[src/rtl/mxv_stream_engine_pkg.sv]
// mxv_stream_engine_pkg: shared defaults and FSM state type for the MxV stream engine
package mxv_stream_engine_pkg;
    localparam int MXV_DW    = 8;
    localparam int MXV_MAX_N = 8;
    typedef enum logic [2:0] {IDLE, LOAD_MAT, LOAD_VEC, COMPUTE, EMIT} mxv_state_t;
endpackage

[src/rtl/mxv_mat_ram.sv]
// mxv_mat_ram: MAX_N*MAX_N x DW matrix store, synchronous write, asynchronous read
//   clk     in  clock
//   we_i    in  write enable
//   addr_i  in  shared read/write address r*MAX_N+c
//   wdata_i in  write data
//   rdata_o out read data for addr_i
module mxv_mat_ram #(
    parameter int DW    = 8,
    parameter int MAX_N = 8,
    parameter int AW    = 6
) (
    input  logic          clk,
    input  logic          we_i,
    input  logic [AW-1:0] addr_i,
    input  logic [DW-1:0] wdata_i,
    output logic [DW-1:0] rdata_o
);
    logic [DW-1:0] mem_q [MAX_N*MAX_N];
    always_ff @(posedge clk) begin
        if (we_i) mem_q[addr_i] <= wdata_i;
    end
    assign rdata_o = mem_q[addr_i];
endmodule

[src/rtl/mxv_stream_engine.sv]
// mxv_stream_engine: loads an NxN matrix and N-vector over a byte stream, then streams out N dot products
//   clk, rst            clock, synchronous active-high reset
//   start, cfg_n        run request and matrix size (sampled in IDLE)
//   in_valid/in_data/in_ready     element input stream (matrix row-major, then vector)
//   out_valid/out_data/out_last/out_ready  result stream, out_last on the final row
//   busy, err           not-idle flag, one-cycle pulse on a rejected start
module mxv_stream_engine
    import mxv_stream_engine_pkg::*;
#(
    parameter int DW    = MXV_DW,
    parameter int MAX_N = MXV_MAX_N,
    parameter int NW    = $clog2(MAX_N + 1),
    parameter int ACC_W = 2 * DW + $clog2(MAX_N)
) (
    input  logic             clk,
    input  logic             rst,
    input  logic             start,
    input  logic [NW-1:0]    cfg_n,
    input  logic             in_valid,
    input  logic [DW-1:0]    in_data,
    output logic             in_ready,
    output logic             out_valid,
    output logic [ACC_W-1:0] out_data,
    output logic             out_last,
    input  logic             out_ready,
    output logic             busy,
    output logic             err
);
    localparam int IW = (MAX_N > 1) ? $clog2(MAX_N) : 1;
    localparam int AW = (MAX_N > 1) ? $clog2(MAX_N * MAX_N) : 1;
    localparam logic [NW-1:0] N_ONE = 1;
    localparam logic [IW-1:0] I_ONE = 1;

    mxv_state_t state_q, state_d;
    logic [IW-1:0] nm1_q, nm1_d, r_q, r_d, c_q, c_d;
    logic [ACC_W-1:0] acc_q, acc_d, out_data_q, out_data_d;
    logic out_valid_q, out_valid_d, out_last_q, out_last_d;
    logic in_ready_q, in_ready_d, err_q, err_d;
    logic [DW-1:0] v_q [MAX_N];
    logic [DW-1:0] m_rd;
    logic [AW-1:0] addr;
    logic [ACC_W-1:0] acc_sum;
    logic hs_in, last_c, last_r, cfg_ok, m_we;

    assign hs_in   = in_valid & in_ready_q;
    assign last_c  = c_q == nm1_q;
    assign last_r  = r_q == nm1_q;
    assign cfg_ok  = (cfg_n != '0) && (cfg_n <= NW'(MAX_N));
    assign addr    = AW'(r_q) * AW'(MAX_N) + AW'(c_q);
    assign acc_sum = acc_q + ACC_W'(m_rd) * ACC_W'(v_q[c_q]);
    assign m_we    = !rst && state_q == LOAD_MAT && hs_in;

    mxv_mat_ram #(.DW(DW), .MAX_N(MAX_N), .AW(AW)) u_ram (
        .clk    (clk),
        .we_i   (m_we),
        .addr_i (addr),
        .wdata_i(in_data),
        .rdata_o(m_rd)
    );

    always_comb begin
        state_d     = state_q;
        nm1_d       = nm1_q;
        r_d         = r_q;
        c_d         = c_q;
        acc_d       = acc_q;
        out_data_d  = out_data_q;
        out_valid_d = out_valid_q;
        out_last_d  = out_last_q;
        err_d       = 1'b0;
        case (state_q)
            IDLE: if (start) begin
                err_d = !cfg_ok;
                if (cfg_ok) begin
                    nm1_d   = IW'(cfg_n - N_ONE);
                    r_d     = '0;
                    c_d     = '0;
                    state_d = LOAD_MAT;
                end
            end
            LOAD_MAT: if (hs_in) begin
                c_d = last_c ? '0 : c_q + I_ONE;
                r_d = !last_c ? r_q : last_r ? '0 : r_q + I_ONE;
                state_d = (last_c && last_r) ? LOAD_VEC : LOAD_MAT;
            end
            LOAD_VEC: if (hs_in) begin
                c_d     = last_c ? '0 : c_q + I_ONE;
                acc_d   = '0;
                state_d = last_c ? COMPUTE : LOAD_VEC;
            end
            COMPUTE: begin
                acc_d = acc_sum;
                c_d   = c_q + I_ONE;
                if (last_c) begin
                    out_data_d  = acc_sum;
                    out_valid_d = 1'b1;
                    out_last_d  = last_r;
                    state_d     = EMIT;
                end
            end
            EMIT: if (out_ready) begin
                out_valid_d = 1'b0;
                acc_d       = '0;
                c_d         = '0;
                r_d         = out_last_q ? r_q : r_q + I_ONE;
                state_d     = out_last_q ? IDLE : COMPUTE;
            end
            default: state_d = IDLE;
        endcase
        in_ready_d = state_d == LOAD_MAT || state_d == LOAD_VEC;
    end

    always_ff @(posedge clk) begin
        if (rst) begin
            state_q     <= IDLE;
            nm1_q       <= '0;
            r_q         <= '0;
            c_q         <= '0;
            acc_q       <= '0;
            out_data_q  <= '0;
            out_valid_q <= 1'b0;
            out_last_q  <= 1'b0;
            in_ready_q  <= 1'b0;
            err_q       <= 1'b0;
        end else begin
            state_q     <= state_d;
            nm1_q       <= nm1_d;
            r_q         <= r_d;
            c_q         <= c_d;
            acc_q       <= acc_d;
            out_data_q  <= out_data_d;
            out_valid_q <= out_valid_d;
            out_last_q  <= out_last_d;
            in_ready_q  <= in_ready_d;
            err_q       <= err_d;
        end
    end

    // Vector storage is intentionally not reset; every entry read is written in the same run.
    always_ff @(posedge clk) begin
        if (!rst && state_q == LOAD_VEC && hs_in) v_q[c_q] <= in_data;
    end

    assign in_ready  = in_ready_q;
    assign out_valid = out_valid_q;
    assign out_data  = out_data_q;
    assign out_last  = out_last_q;
    assign busy      = state_q != IDLE;
    assign err       = err_q;
endmodule

[config.mk]
export PLATFORM = asap7
export DESIGN_NAME = mxv_stream_engine
export DESIGN_NICKNAME = d
export VERILOG_FILES = /design/src/rtl/mxv_stream_engine_pkg.sv /design/src/rtl/mxv_mat_ram.sv /design/src/rtl/mxv_stream_engine.sv
export SDC_FILE = /design/constraint.sdc
export NUM_CORES = 1
export LEC_CHECK = 0
export BUFFER_PORTS_ARGS = -buffer_cell BUFx2_ASAP7_75t_R
export CAP_MARGIN = 20
export CORE_MARGIN = 2
export CORE_UTILIZATION = 55
export CORNER = TC
export CTS_CLUSTER_SIZE = 30
export DETAILED_ROUTE_END_ITERATION = 6
export PLACE_DENSITY = 0.78
export SLEW_MARGIN = 15
export SYNTH_ARGS = -nofsm -noshare
export SYNTH_HDL_FRONTEND = slang
export SYNTH_SLANG_ARGS = --single-unit
[constraint.sdc]
# times in ps, capacitances in fF
create_clock -name clk -period 1160 [get_ports clk]
set_clock_uncertainty 5 [all_clocks]
set_input_delay 116 -clock clk [delete_from_list [all_inputs] [get_ports clk]]
set_output_delay 116 -clock clk [all_outputs]
set_load 2 [all_outputs]
==> results.txt, run 1 <==
- Counting along the longest clock path gives a buffer depth of 3.
* Die boundary width: 33.5 um
* Cell count after synthesis: ~3800
- Most frequent cell after synthesis: NAND2x1_ASAP7_75t_R
- For this run, design rule violations remaining after detail routing come to 0.
* Util after Layout: between 50% and 60%
- Clock insertion delay at the later pin of the skew report: 97 ps
* Clock tree from TritonCTS: done
* Data arrival time of the critical path: approximately 1200 ps
- Compound-gate portion of the synthesized area: about a quarter
- The detailed router put a total of ~3800 um of wire on M2.
* Ordered cell list for the critical path: BUFx24 > OA211x2 > OR3x1 > OA211x2 > OR3x1 > OA22x2 > NAND2x1 > FAx1 > FAx1 > INVx1 > FAx1 > INVx1 > FAx1 > OA211x2 > AO21x1 > OR2x2 > AO21x1 > OA211x2 > AOI22x1 > AO21x1 > AND3x1 > OA221x2 > OA211x2 > OA31x2
- Area grow syn2layout: 1.04%
- Along the worst path, the maximum fanout reaches about 100.
- At the placement stage, the worst setup path has a slack of 61.4 ps.
- Setup violations remaining at the end of the flow were counted as 0.
- The top cell type by area accounts for between 30% and 40% of the synthesized area.
- Leakage power of the design: 510 nW
- Sequential Area: roughly 180 um2
* Status: completed
- FP Rows: between 100 and 150
* Netlist cell types: 45
- Adder-Cell Fraction of Synth Area: about 2.2%
- For the worst setup path, the data required time is about 1200 ps.
- Total clock buffers created by CTS: 36
* Number of violations of the max-capacitance limit: 0
- In the final layout, the share of cells above drive strength 1 is 32.1%.
* Worst reg-to-reg setup slack: between 9 and 10 ps
* Hold Path Depth: 3
- Height of the die: approximately 33 um
- The worst setup path is captured at a flip-flop.
- Biggest cell delay along the critical path: roughly 120 ps
- When the netlist entered floorplanning its net count stood at around 3900.
- Number of synthesized register bits: around 630
- Number of clock sinks: ~630
* Post-layout power: 2.63 mW
* Total standard cell area after synthesis: roughly 480 um2
* Total length of routed M3 wires: ~4800 um
- Wires add up to between 9000 and 10000 um.
- Xor/xnor cell area share of the yosys netlist: under 10%
- Critical Path Most Common Cell: OA211x2_ASAP7_75t_R
- Clock-pin slew was measured on the worst setup and hold paths at roughly 17 ps.
- Ranked by total cell area, the synthesized netlist is headed by DFFHQNx1_ASAP7_75t_R 39%, NAND2x1_ASAP7_75t_R 14%, OA21x2_ASAP7_75t_R 10%, OA211x2_ASAP7_75t_R 6.5%, BUFx2_ASAP7_75t_R 4.5%.
- Worst hold slack after final layout: around 53 ps
* Starting Density: 55.8%
* Final Max Slew Viols: 0
* Antenna diode count: 0
- The floorplan step defined a die boundary enclosing about 0.0011 mm2.
- Setup_tns: 0 ps
* First-pass DRT Iterations: 5
- For this run, the register share of the synthesized area comes to between 30% and 40%.
* Total of buffers placed on input and output ports: 40
- The first global-routing pass estimated about 15000 um of wire.
- Multi-input gate area in the final layout: 253 um2
* Hold endpoint: state_q[2]
- The via count of the first global-routing pass is about 28000.
- The final-report hold violation count was 0.
* Power per unit of standard cell area: about 5400 mW/mm2
* Post-detailed-route via-to-cell ratio: about 8.2
- VDD sags by at most approximately 10000 uV.
- During I/O placement, the number of pins put on the boundary was slightly above 40.
* Number of warnings reported in the yosys synthesis log: 1
* Final Critical Period: ~1200 ps
* GRT Total Usage: between 10% and 20%
- Among all stages on the critical path, the largest delay is contributed by FAx1_ASAP7_75t_R.
* Most frequently used flop master after synthesis: DFFHQNx1_ASAP7_75t_R
- Worst slew pin tran: between 200 and 300 ps
- Residual antenna-violating net count after detailed routing: 0
* RSZ-0062 raised after global routing: false
* Synth top cells by count: 749 x NAND2x1_ASAP7_75t_R, 633 x DFFHQNx1_ASAP7_75t_R, 478 x OA21x2_ASAP7_75t_R
- Pin count of the biggest net entering global routing: around 110
- The routed layout has 32000 vias.
- Post-synthesis simple-gate area fraction: 24.1%
* Library cell used as clock root buffer: BUFx8_ASAP7_75t_R
* Worst-case setup margin in the final layout: 9.07 ps
* Total grt overflow: 0
- Drt initial violations: 782
- The net count of the finished layout is around 3700.
* Combinational family with the most area after synthesis: compound AO/OA/AOI/OAI gates
- The number of cells on the worst reg-to-reg path is 24.
- The critical path is of the reg -> reg type.
- Buffer count from post-CTS setup fixing: 0
* Filler Cell Count: between 4000 and 5000
- Fmax: a little under 0.9 GHz
- In the detailed route, the total length drawn on M4 is 1040 um.
- Post-route fraction of the period consumed by the critical path: between 90% and 100%
- Dividing the detail-routed wire length by the instance count gives between 2 and 3 um.
* Share of async-settable or async-resettable flops after synthesis: 0%
- End of the worst register-to-register path: acc_q[18]
- Core Footprint: approximately 860 um2
- CTS built an H-tree with a depth of 2.
- The worst setup path is launched from a flip-flop.
- Number of buffers inserted by hold repair at cts: 0
- Post-CTS repair changed the size of 0 cells.
- In this run the tightest slew margin relative to its limit is between 20% and 30%.
* Routability cong.: 0.582
- Averaged over all synthesized cells, the footprint is 0.125 um2.
* Dominant cell type by area after synthesis: DFFHQNx1_ASAP7_75t_R
* Post-detail-place hpwl: between 6000 and 7000 um
- In this run the critical register-to-register path is launched from c_q[0].
- In this run the worst hold path is classified as in -> reg.
* Worst setup path start: c_q[0]
- Worst hold path startpoint: out_ready
where the power goes:
part | total, mW | internal [mW] | switching, mW | leakage, nW
Sequential | 0.654 | 0.651 | 0.00320 | 135
Clock | 0.480 | 0.252 | 0.228 | 22.0
Combinational | 1.49 | 0.737 | 0.755 | 353
metrics by stage:
| stage | area (um2) | std cells |
|---|---|---|
| after CTS | 483 | 3919 |
| after floorplan | 479 | 3840 |
| after global placement | 469 | 3857 |
| after detailed placement | 469 | 3857 |
| final | 483 | 3919 |
| after global routing | 483 | 3919 |
routing by layer:
layer / GRT usage (%) / share of wire [%] / up-vias
M7: 0 / 0 / -
M6: 0 / 0 / 0
M5: 1.30 / 1.6 / 0
M4: 2.04 / 11 / 134
M3: 21.1 / 49 / 1871
M2: 25.1 / 38 / 17900
M1: - / - / 12100
sequential cells by signal, summed over array words and instances, names as in the netlist, named ones only:
register,cells
in_ready,1
v_q,64
c_q,3
err,1
r_q,3
state_q,3
out_last,1
out_data,19
u_ram.mem_q,512
acc_q,19
out_valid,1
nm1_q,3
worst max-delay path by stage:
stage,end,slack (ps),cells after the start
after floorplan,acc_q[18],79,31
after global placement,acc_q[18],59,25
final,acc_q[18],9,24
after CTS,acc_q[18],65,25
after global routing,acc_q[18],2,25
after detailed placement,acc_q[18],61,25
worst max-delay path: cells and delay by family (launching register included):
| kind | cells | cell delay (ps) |
|---|---|---|
| simple gates | 5 | 160 |
| flops | 1 | 86 |
| compound gates | 12 | 451 |
| buf+inv | 3 | 81 |
| fa+ha+maj | 4 | 284 |
cells by family after synthesis:
logic type,Yosys count
xor gates and xnor gates,59
DFF,633
buffers and inverters,689
and+or+nand+nor,1309
AOI/OAI and AO/OA,1095
adders and majority gates,55
cell type report:
| cell class | instances | share of cell area [%] |
|---|---|---|
| Clock inverter | 5 | 0.148 |
| Clock buffer | 57 | 2.90 |
| Multi-Input combinational cell | 2518 | 52.2 |
| Timing Repair Buffer | 86 | 1.71 |
| Tap cell | 271 | 1.63 |
| Inverter | 349 | 3.17 |
| Sequential cell | 633 | 38.2 |
cells in the final DEF (no fill, tap or decap), types with 13 or more instances in the layout:
master / synthesis / routed
BUFx2_ASAP7_75t_R: 298 / 47
XNOR2x2_ASAP7_75t_R: 37 / 37
BUFx3_ASAP7_75t_R: 30 / 30
AND2x2_ASAP7_75t_R: 104 / 104
XOR2x2_ASAP7_75t_R: 18 / 18
AND3x1_ASAP7_75t_R: 125 / 125
BUFx6f_ASAP7_75t_R: 5 / 13
NOR2x1_ASAP7_75t_R: 103 / 103
OA211x2_ASAP7_75t_R: 265 / 265
OA21x2_ASAP7_75t_R: 478 / 478
AO21x1_ASAP7_75t_R: 238 / 238
INVx1_ASAP7_75t_R: 348 / 346
OR2x2_ASAP7_75t_R: 68 / 68
OR3x1_ASAP7_75t_R: 138 / 138
AO33x2_ASAP7_75t_R: 18 / 18
OAI22x1_ASAP7_75t_R: 14 / 14
AOI22x1_ASAP7_75t_R: 16 / 16
DFFHQNx1_ASAP7_75t_R: 633 / 630
FAx1_ASAP7_75t_R: 47 / 47
BUFx16f_ASAP7_75t_R: 0 / 32
NAND2x1_ASAP7_75t_R: 749 / 749
OAI21x1_ASAP7_75t_R: 22 / 22
No activity file was read; power rests on OpenSTA's default activity.
==> run 2: changes to the inputs <==
--- a/config.mk
+++ b/config.mk
@@ -12,7 +12,7 @@
 export CORNER = TC
 export CTS_CLUSTER_SIZE = 30
 export DETAILED_ROUTE_END_ITERATION = 6
-export PLACE_DENSITY = 0.78
+export PLACE_DENSITY_LB_ADDON = 0.15
 export SLEW_MARGIN = 15
 export SYNTH_ARGS = -nofsm -noshare
 export SYNTH_HDL_FRONTEND = slang
==> results.txt, run 2 (synthesis results as in run 1) <==
- Proportion of layout cells with a drive suffix above 1: 32.2% (+0.056 points)
- FP Rows: 108 (unchanged)
- In this run the most used layer during global routing was M2.
- Clock tree from TritonCTS: done
- Post-route fraction of the period consumed by the critical path: 98.7% (-0.51 points)
* Post-detailed-route via-to-cell ratio: 8.21 (+0.42%)
- Die footprint: 0.00112 mm2 (unchanged)
* Power per unit of standard cell area: 5460 mW/mm2 (+0.54%)
* Worst Path Class, Setup: reg -> reg
* Net switching fraction of the power: 37.8% (+0.22 points)
- Fmax: 0.873 GHz (+0.51%)
* Switch Pwr: 0.996 mW (+1.0%)
* Internal power: 1.64 mW (about the same)
- IR Drop Worst-Case VDD: 7810 uV (-21%)
- The final-report hold violation count is 0 (unchanged).
* Leakage power of the design: 509 nW (-0.25%)
* Util after Layout: 56.3% (-0.058 points)
* Number of clock sinks: 633 (unchanged)
- The cell sitting at the root of the clock tree is a BUFx8_ASAP7_75t_R.
- Highest net fanout along the worst path: 103 (-0.96%)
* Clock insertion delay at the later pin of the skew report: 99 ps (+2 ps)
- Count of vias placed by the detailed router: 32200 (+0.50%)
- The quantity of I/O buffers inserted on ports came to 40 (unchanged).
- Starting Density: 55.8% (unchanged)
- GRT Total Usage: 11.0% (+0.72 points)
- Height of the die: 33.5 um (unchanged)
- The sum of negative setup slack came to 0 ps (unchanged).
* Data arrival time of the critical path: 1221 ps (-5 ps)
* Routed WL: 10500 um (+7.6%)
- The worst hold path belongs to the class in -> reg.
- The DRC violation count after routing is 0 (unchanged).
- The M2 routing resource usage after global routing was 25.8% (+0.63 points).
- H-Tree Depth: 2 (unchanged)
* Register ranked first by flip-flop count: u_ram.mem_q
- Area grow syn2layout: 0.935%
- Leading cell types in the layout, fill and taps excluded: 749 x NAND2x1_ASAP7_75t_R, 630 x DFFHQNx1_ASAP7_75t_R, 478 x OA21x2_ASAP7_75t_R, 346 x INVx1_ASAP7_75t_R, 265 x OA211x2_ASAP7_75t_R
- Final Max Slew Viols: 0 (unchanged)
- Final Critical Period: 1145 ps (-5.89 ps)
- The routed wire length per instance came to 2.69 um (+7.5%).
- Setup repair after global routing left no endpoint under its margin.
- Leaving out fill and tap cells, the most frequent cell in the layout is NAND2x1_ASAP7_75t_R.
* Worst slew pin tran: 258 ps (+6.39 ps)
- The worst setup path is captured at a flip-flop.
- Total setup violations reported at the end of the flow: 0 (unchanged)
* Wire length of the first global-routing pass: 15900 um (+5.5%)
- Routability cong.: 0.585 (+0.55%)
- The total clock buffers created by CTS is 36 (unchanged).
- The number of non-filler instances in the completed layout is 3922 (+0.077%).
* Post-detail-place hpwl: 6910 um (+9.9%)
- First-pass DRT Iterations: 4 (-1)
- The flow ran to the end, and the final reports show no timing, DRC or antenna violations.
- The post-placement worst setup slack was 33.0 ps (-28.4 ps).
* M4 layer usage reported by global route: 1.97% (-0.065 points)
- The flip-flop count of the largest register after layout is 512 (unchanged).
- I/O Pins: 41 (unchanged)
- Post-layout power: 2.64 mW (+0.43%)
- The die width is 33.5 um (unchanged).
- The cell count after placement was 3855 (-0.052%).
* Clk buf depth: 3 (unchanged)
* Worst-path clk slew: 23 ps (+6 ps)
* Residual antenna-violating net count after detailed routing: 0 (unchanged)
- Kind of start point of the critical path: flip-flop
- The reported max-cap violation count is 0 (unchanged).
* M3 GRT Util: 23.6% (+2.5 points)
- Comb pwr share: 57.4% (+0.6 points)
* Total grt overflow: 0 (unchanged)
* Antenna diode count: 0 (unchanged)
* Largest regs: u_ram.mem_q x512, v_q x64
* Share of power burned in the clock network: 17.8% (-0.5 points)
- The via count of the first global-routing pass was 28500 (+2.8%).
* Number of nets in the layout: 3690 (+0.054%)
- The least setup slack across all paths after layout is 15.0 ps (+5.89 ps).
* Data required, critical path: 1236 ps (about the same)
- Pin count of the biggest net entering global routing: 104 (-0.95%)
- Power share of the sequential group: 24.8% (about the same)
- The headroom to the max-slew limit came to 19.3% (-2.0 points).
- The detailed router's first-iteration violation count is 669 (-14%).
- The core outline area is 858 um2 (unchanged).
==> run 2: worst max-delay path: stages, from the launching register on <==
cell                  delay (ps)
DFFHQNx3_ASAP7_75t_R          91
BUFx10_ASAP7_75t_R            45
OA211x2_ASAP7_75t_R           64
OR3x1_ASAP7_75t_R             34
AO33x2_ASAP7_75t_R            46
OR4x1_ASAP7_75t_R             57
AND2x2_ASAP7_75t_R            37
NAND2x1_ASAP7_75t_R           21
FAx1_ASAP7_75t_R              71
FAx1_ASAP7_75t_R              55
INVx1_ASAP7_75t_R             24
FAx1_ASAP7_75t_R              42
INVx1_ASAP7_75t_R             21
FAx1_ASAP7_75t_R             111
OA22x2_ASAP7_75t_R            54
OA221x2_ASAP7_75t_R           26
OR2x2_ASAP7_75t_R             30
AO21x1_ASAP7_75t_R            24
OA211x2_ASAP7_75t_R           36
AOI22x1_ASAP7_75t_R           23
AO21x1_ASAP7_75t_R            26
AND3x1_ASAP7_75t_R            29
OA221x2_ASAP7_75t_R           31
OA211x2_ASAP7_75t_R           30
OA31x2_ASAP7_75t_R            25
==> run 2: layer usage <==
layer,routed length [um],part of all wire [%]
M3,5390,51
M4,959,9.1
M7,0,0
M2,4020,38
M5,183,1.7
M6,4,0.038
==> run 2: per-stage QoR <==
| stage | hold WS [ps] | instance area (um2) |
|---|---|---|
| detailed placement | 59.3 | 468 |
| finish | 48.9 | 483 |
| global placement | 59.3 | 468 |
| CTS | 41.6 | 483 |
| global route | 44.4 | 483 |
| floorplan | 58.0 | 479 |
==> run 2: cell type report <==
class                           count  area, um2
Fill cell                        4399        375
Tap cell                          271       7.90
Multi-Input combinational cell   2518        253
Inverter                          349       15.3
Timing Repair Buffer               88       8.28
Clock buffer                       55       13.2
Clock inverter                      8       1.04
Sequential cell                   633        185
==> run 2: path summary, 6_finish.rpt <==
| check | startpoint | end | slack, ps | cells after the start |
|---|---|---|---|---|
| worst max register to register | c_q[0] | acc_q[18] | 15 | 24 |
| worst min-delay path | out_ready | state_q[2] | 49 | 3 |
| worst min register to register | u_ram.mem_q[26][0] | u_ram.mem_q[26][0] | 60 | 2 |
| worst max-delay path | c_q[0] | acc_q[18] | 15 | 24 |
==> run 2: power by group through the flow <==
stage	clock, mW	sequential, mW	combinational [mW]
6_report	0.469	0.654	1.51
3_3_place_gp	0	0.676	1.47
3_5_place_dp	0	0.676	1.49
2_1_floorplan	0	0.675	1.36
4_1_cts	0.472	0.655	1.49
5_1_grt	0.489	0.653	1.57
==> run 2: timing repair <==
item	CTS	global route
hold buffers	0	0
gates resized for setup	0	0
setup buffers	0	2
endpoints found under the setup margin	0	4
==> run 3: changes to the inputs <==
--- a/config.mk
+++ b/config.mk
@@ -12,8 +12,10 @@
 export CORNER = TC
 export CTS_CLUSTER_SIZE = 30
 export DETAILED_ROUTE_END_ITERATION = 6
-export PLACE_DENSITY_LB_ADDON = 0.15
+export PLACE_DENSITY = 0.73
 export SLEW_MARGIN = 15
 export SYNTH_ARGS = -nofsm -noshare
 export SYNTH_HDL_FRONTEND = slang
+export SYNTH_HIERARCHICAL = 1
+export SYNTH_MINIMUM_KEEP_SIZE = 0
 export SYNTH_SLANG_ARGS = --single-unit
==> results.txt, run 3 <==
- Status: completed
- Final Critical Period: 1106 ps (-38.8 ps)
- Pin count of the biggest net entering global routing: 73 (-30%)
- Most frequently used flop master after synthesis: DFFHQNx1_ASAP7_75t_R
* Quantity of gates resized following cts: 0 (unchanged)
- GRT Total Usage: 12.1% (+1.2 points)
* IR Drop Worst-Case VDD: 11900 uV (+52%)
* Height of the die: 32.9 um (-1.7%)
- Finished Cell Area: 469 um2 (-3.0%)
- The synthesized flop and latch total was 633 (unchanged).
* Sequential Area: 185 um2 (about the same)
- After synthesis, the largest family of logic cells by area is compound AO/OA/AOI/OAI gates.
* Worst slew pin tran: 236 ps (-22.5 ps)
- The ratio of total power to cell area is 6380 mW/mm2 (+17%).
* Largest regs: u_ram/mem_q x512, v_q x64
- Post-layout power: 2.99 mW (+13%)
- Hold Path Class: reg -> reg
- The flip-flop count of the largest register after layout is 512 (unchanged).
- The headroom to the max-slew limit came to 26.3% (+7.0 points).
- Total of buffers placed on input and output ports: 40 (unchanged)
* Die footprint: 0.00108 mm2 (-3.4%)
- Post-synthesis simple-gate area fraction: 21.3% (-2.8 points)
- The wire length the detailed router placed on M2 was 4200 um (+4.5%).
- Post-detail-place hpwl: 7800 um (+13%)
* Post-detailed-route via-to-cell ratio: 8.81 (+7.3%)
* Filler Cell Count: 3998 (-9.1%)
- Of all cell types, the one taking the most synthesized area is DFFHQNx1_ASAP7_75t_R.
- The total number of vias came to 32100 (-0.16%).
* Post-route fraction of the period consumed by the critical path: 95.4% (-3.3 points)
- Final Max Slew Viols: 0 (unchanged)
- Top-area cell type share of the netlist area: 40.1% (+1.6 points)
- Drt initial violations: 919 (+37%)
- Most frequent cell after synthesis: DFFHQNx1_ASAP7_75t_R
- Starting Density: 55.7% (about the same)
- The antenna cell count was 0 (unchanged).
- The post-CTS clock slew at the launch and capture registers of the worst setup and hold paths was 17 ps (-7 ps).
- The number of warnings reported in the yosys synthesis log was 33 (+32).
- The sum of negative setup slack is 0 ps (unchanged).
* Average routed wire per standard cell: 3.11 um (+15%)
- The total area of multi-input combinational cells came to 240 um2 (-4.8%).
- The via count of the first global-routing pass is 27600 (-3.0%).
- Critical Path Most Common Cell: FAx1_ASAP7_75t_R
- Average size of a mapped cell: 0.131 um2 (+5.1%)
- Placed instance count: 3586 (-7.0%)
- Worst-case setup margin in the final layout: 53.8 ps (+38.8 ps)
- Synth Net Count: 3576 (-8.4%)
* Buffer count from post-CTS setup fixing: 0 (unchanged)
* End of the worst register-to-register path: acc_q[13]
- The peak fanout along the critical path is 16 (-84%).
- Final-report hold violation count: 0 (unchanged)
* Worst hold path startpoint: u_ram/mem_q[32][1]
- Fmax: 0.904 GHz (+3.5%)
- The critical path starts at c_q[0].
- Most frequent standard cell in the layout excluding fill and tap cells: DFFHQNx1_ASAP7_75t_R
- The required arrival time at the worst endpoint came to 1235 ps (about the same).
- Non-filler instance count after layout: 3649 (-7.0%)
- The overall overflow remaining after global route came to 0 (unchanged).
- The number of levels the H-tree was split into is 2 (unchanged).
- STA classifies the critical path endpoint as a flip-flop.
- Clock insertion delay at the later pin of the skew report: 97 ps (-2 ps)
- The post-synthesis cell type count came to 47 (+4.4%).
- The die width is 32.9 um (-1.7%).
- The core outline area is 825 um2 (-3.8%).
* Number of buffers inserted by hold repair at cts: 0 (unchanged)
- Compound-gate portion of the synthesized area: 26.4% (+1.9 points)
- Adder-Cell Fraction of Synth Area: 2.48% (+0.26 points)
- The fraction of final layout cells sized beyond drive strength 1 is 25.8% (-6.4 points).
- The amount of wire on M4 after detailed routing came to 1650 um (+72%).
- The total setup violations reported at the end of the flow is 0 (unchanged).
* Number of violations of the max-capacitance limit: 0 (unchanged)
- Synth top cells by count: 633 x DFFHQNx1_ASAP7_75t_R, 415 x AO21x1_ASAP7_75t_R, 379 x NAND2x1_ASAP7_75t_R
* Cell count after synthesis: 3512 (-8.5%)
* Sequential fraction of the synthesis area: 40.1% (+1.6 points)
* Number of clock sinks: 633 (unchanged)
* Total clock buffers created by CTS: 36 (unchanged)
- The final weighted congestion in routability-driven placement was 0.634 (+8.4%).
- Routed WL: 11300 um (+7.4%)
- By startpoint and endpoint, the worst setup path is classified as reg -> reg.
- Residual antenna-violating net count after detailed routing: 0 (unchanged)
- The arrival time at the worst endpoint came to 1181 ps (-39 ps).
- The synthesized cell area was 460 um2 (-3.9%).
- Hold Path Depth: 1 (-2)
* Number of nets in the layout: 3422 (-7.3%)
- Util after Layout: 56.8% (+0.50 points)
- Worst hold slack after final layout: 49.8 ps (+0.988 ps)
- The register-to-register path setup slack came to 54 ps (+39 ps).
- Xor/xnor cell area share of the yosys netlist: 2.13% (+0.14 points)
- The DRC violation count after routing came to 0 (unchanged).
* Total length of routed M3 wires: 5190 um (-3.7%)
* Hold endpoint: u_ram/mem_q[32][1]
- Clk buf depth: 3 (unchanged)
- The maximum cell stage delay along the critical path came to 108 ps (-2 ps).
- The cell count of the worst reg-to-reg path was 26 (+8.3%).
- TritonCTS built the clock tree.
- Setup repair after global routing left no endpoint under its margin.
* Wire length of the first global-routing pass: 16600 um (+4.5%)
- Share of async-settable or async-resettable flops after synthesis: 0% (unchanged)
- Library cell used as clock root buffer: BUFx8_ASAP7_75t_R
- Top area cells in the synthesized netlist: DFFHQNx1_ASAP7_75t_R 40%, AO21x1_ASAP7_75t_R 7.9%, NAND2x1_ASAP7_75t_R 7.2%, OA21x2_ASAP7_75t_R 6.1%, NOR2x1_ASAP7_75t_R 5.9%
* FP Rows: 106 (-1.9%)
- I/O Pins: 41 (unchanged)
* First-pass DRT Iterations: 6 (+2)
- The standby leakage power was 472 nW (-7.3%).
- Slowest cell on the critical path: FAx1_ASAP7_75t_R
- Kind of start point of the critical path: flip-flop
- The register with the most flip-flops in the final layout is u_ram/mem_q.
* Area grow syn2layout: 1.87%
- Post-placement worst setup slack: 58.8 ps (+25.8 ps)
- Leaving out fill and tap cells, the most frequent cells in the layout are 632 x DFFHQNx1_ASAP7_75t_R, 415 x AO21x1_ASAP7_75t_R, 379 x NAND2x1_ASAP7_75t_R, 312 x NOR2x1_ASAP7_75t_R, 277 x OA21x2_ASAP7_75t_R.
* Placed Area: 453 um2 (-3.2%)
* Reg-to-reg critical path startpoint: c_q[0]
==> run 3: cell count changes in the layout (fill, tap and decap cells not counted), moves of 25 or more <==
| cell | delta |
|---|---|
| OAI22x1_ASAP7_75t_R | +80 |
| OA22x2_ASAP7_75t_R | +25 |
| BUFx3_ASAP7_75t_R | +25 |
| OR2x2_ASAP7_75t_R | -35 |
| OA21x2_ASAP7_75t_R | -201 |
| OA211x2_ASAP7_75t_R | -183 |
| OR3x1_ASAP7_75t_R | -69 |
| AND2x2_ASAP7_75t_R | +44 |
| NAND2x1_ASAP7_75t_R | -370 |
| NOR2x1_ASAP7_75t_R | +209 |
| INVx1_ASAP7_75t_R | -96 |
| AO21x1_ASAP7_75t_R | +177 |
| AO221x1_ASAP7_75t_R | +61 |
==> run 3: cell type report <==
| class | instances | share of cell area [%] |
|---|---|---|
| clock buffer | 56 | 3.10 |
| clock inverter | 7 | 0.184 |
| inverter | 258 | 2.44 |
| multi-input combinational | 2325 | 51.3 |
| sequential | 633 | 39.4 |
| tap | 266 | 1.66 |
| timing repair buffer | 104 | 1.93 |
==> run 3: how the worst max path moves through the flow <==
stage	endpoint
final	acc_q[13]
after global routing	acc_q[13]
after CTS	acc_q[13]
after detailed placement	acc_q[13]
after global placement	acc_q[13]
after floorplan	acc_q[13]
==> run 3: critical path: cells and delay by family, from the launching register on <==
| kind | cells | cell delay, ps |
|---|---|---|
| AOI/OAI and AO/OA | 7 | 227 |
| buffers and inverters | 7 | 223 |
| DFF | 1 | 76 |
| and+or+nand+nor | 4 | 159 |
| adders and majority gates | 7 | 352 |
| xor gates and xnor gates | 1 | 34 |
==> run 3: metal layers <==
| layer | part of all wire (%) | vias to the layer above | GRT usage (%) |
|---|---|---|---|
| M4 | 15 | 216 | 3.55 |
| M3 | 46 | 2686 | 23.4 |
| M7 | 0 | - | 0 |
| M1 | - | 11500 | - |
| M5 | 2.7 | 4 | 2.25 |
| M2 | 37 | 17700 | 30.0 |
| M6 | 0.035 | 0 | 0 |
==> run 3: cells by family after synthesis <==
kind of cell,count (synthesis)
XOR/XNOR,61
AO/OA/AOI/OAI,1101
flip-flops,633
adder cells (fa/ha/maj),61
buffers and inverters,554
AND/OR/NAND/NOR,1102
==> run 3: report_power, final <==
part           total, mW  switching (mW)  internal [mW]
logic               1.84           0.896          0.942
clock network      0.497           0.232          0.264
registers          0.657         0.00459          0.653
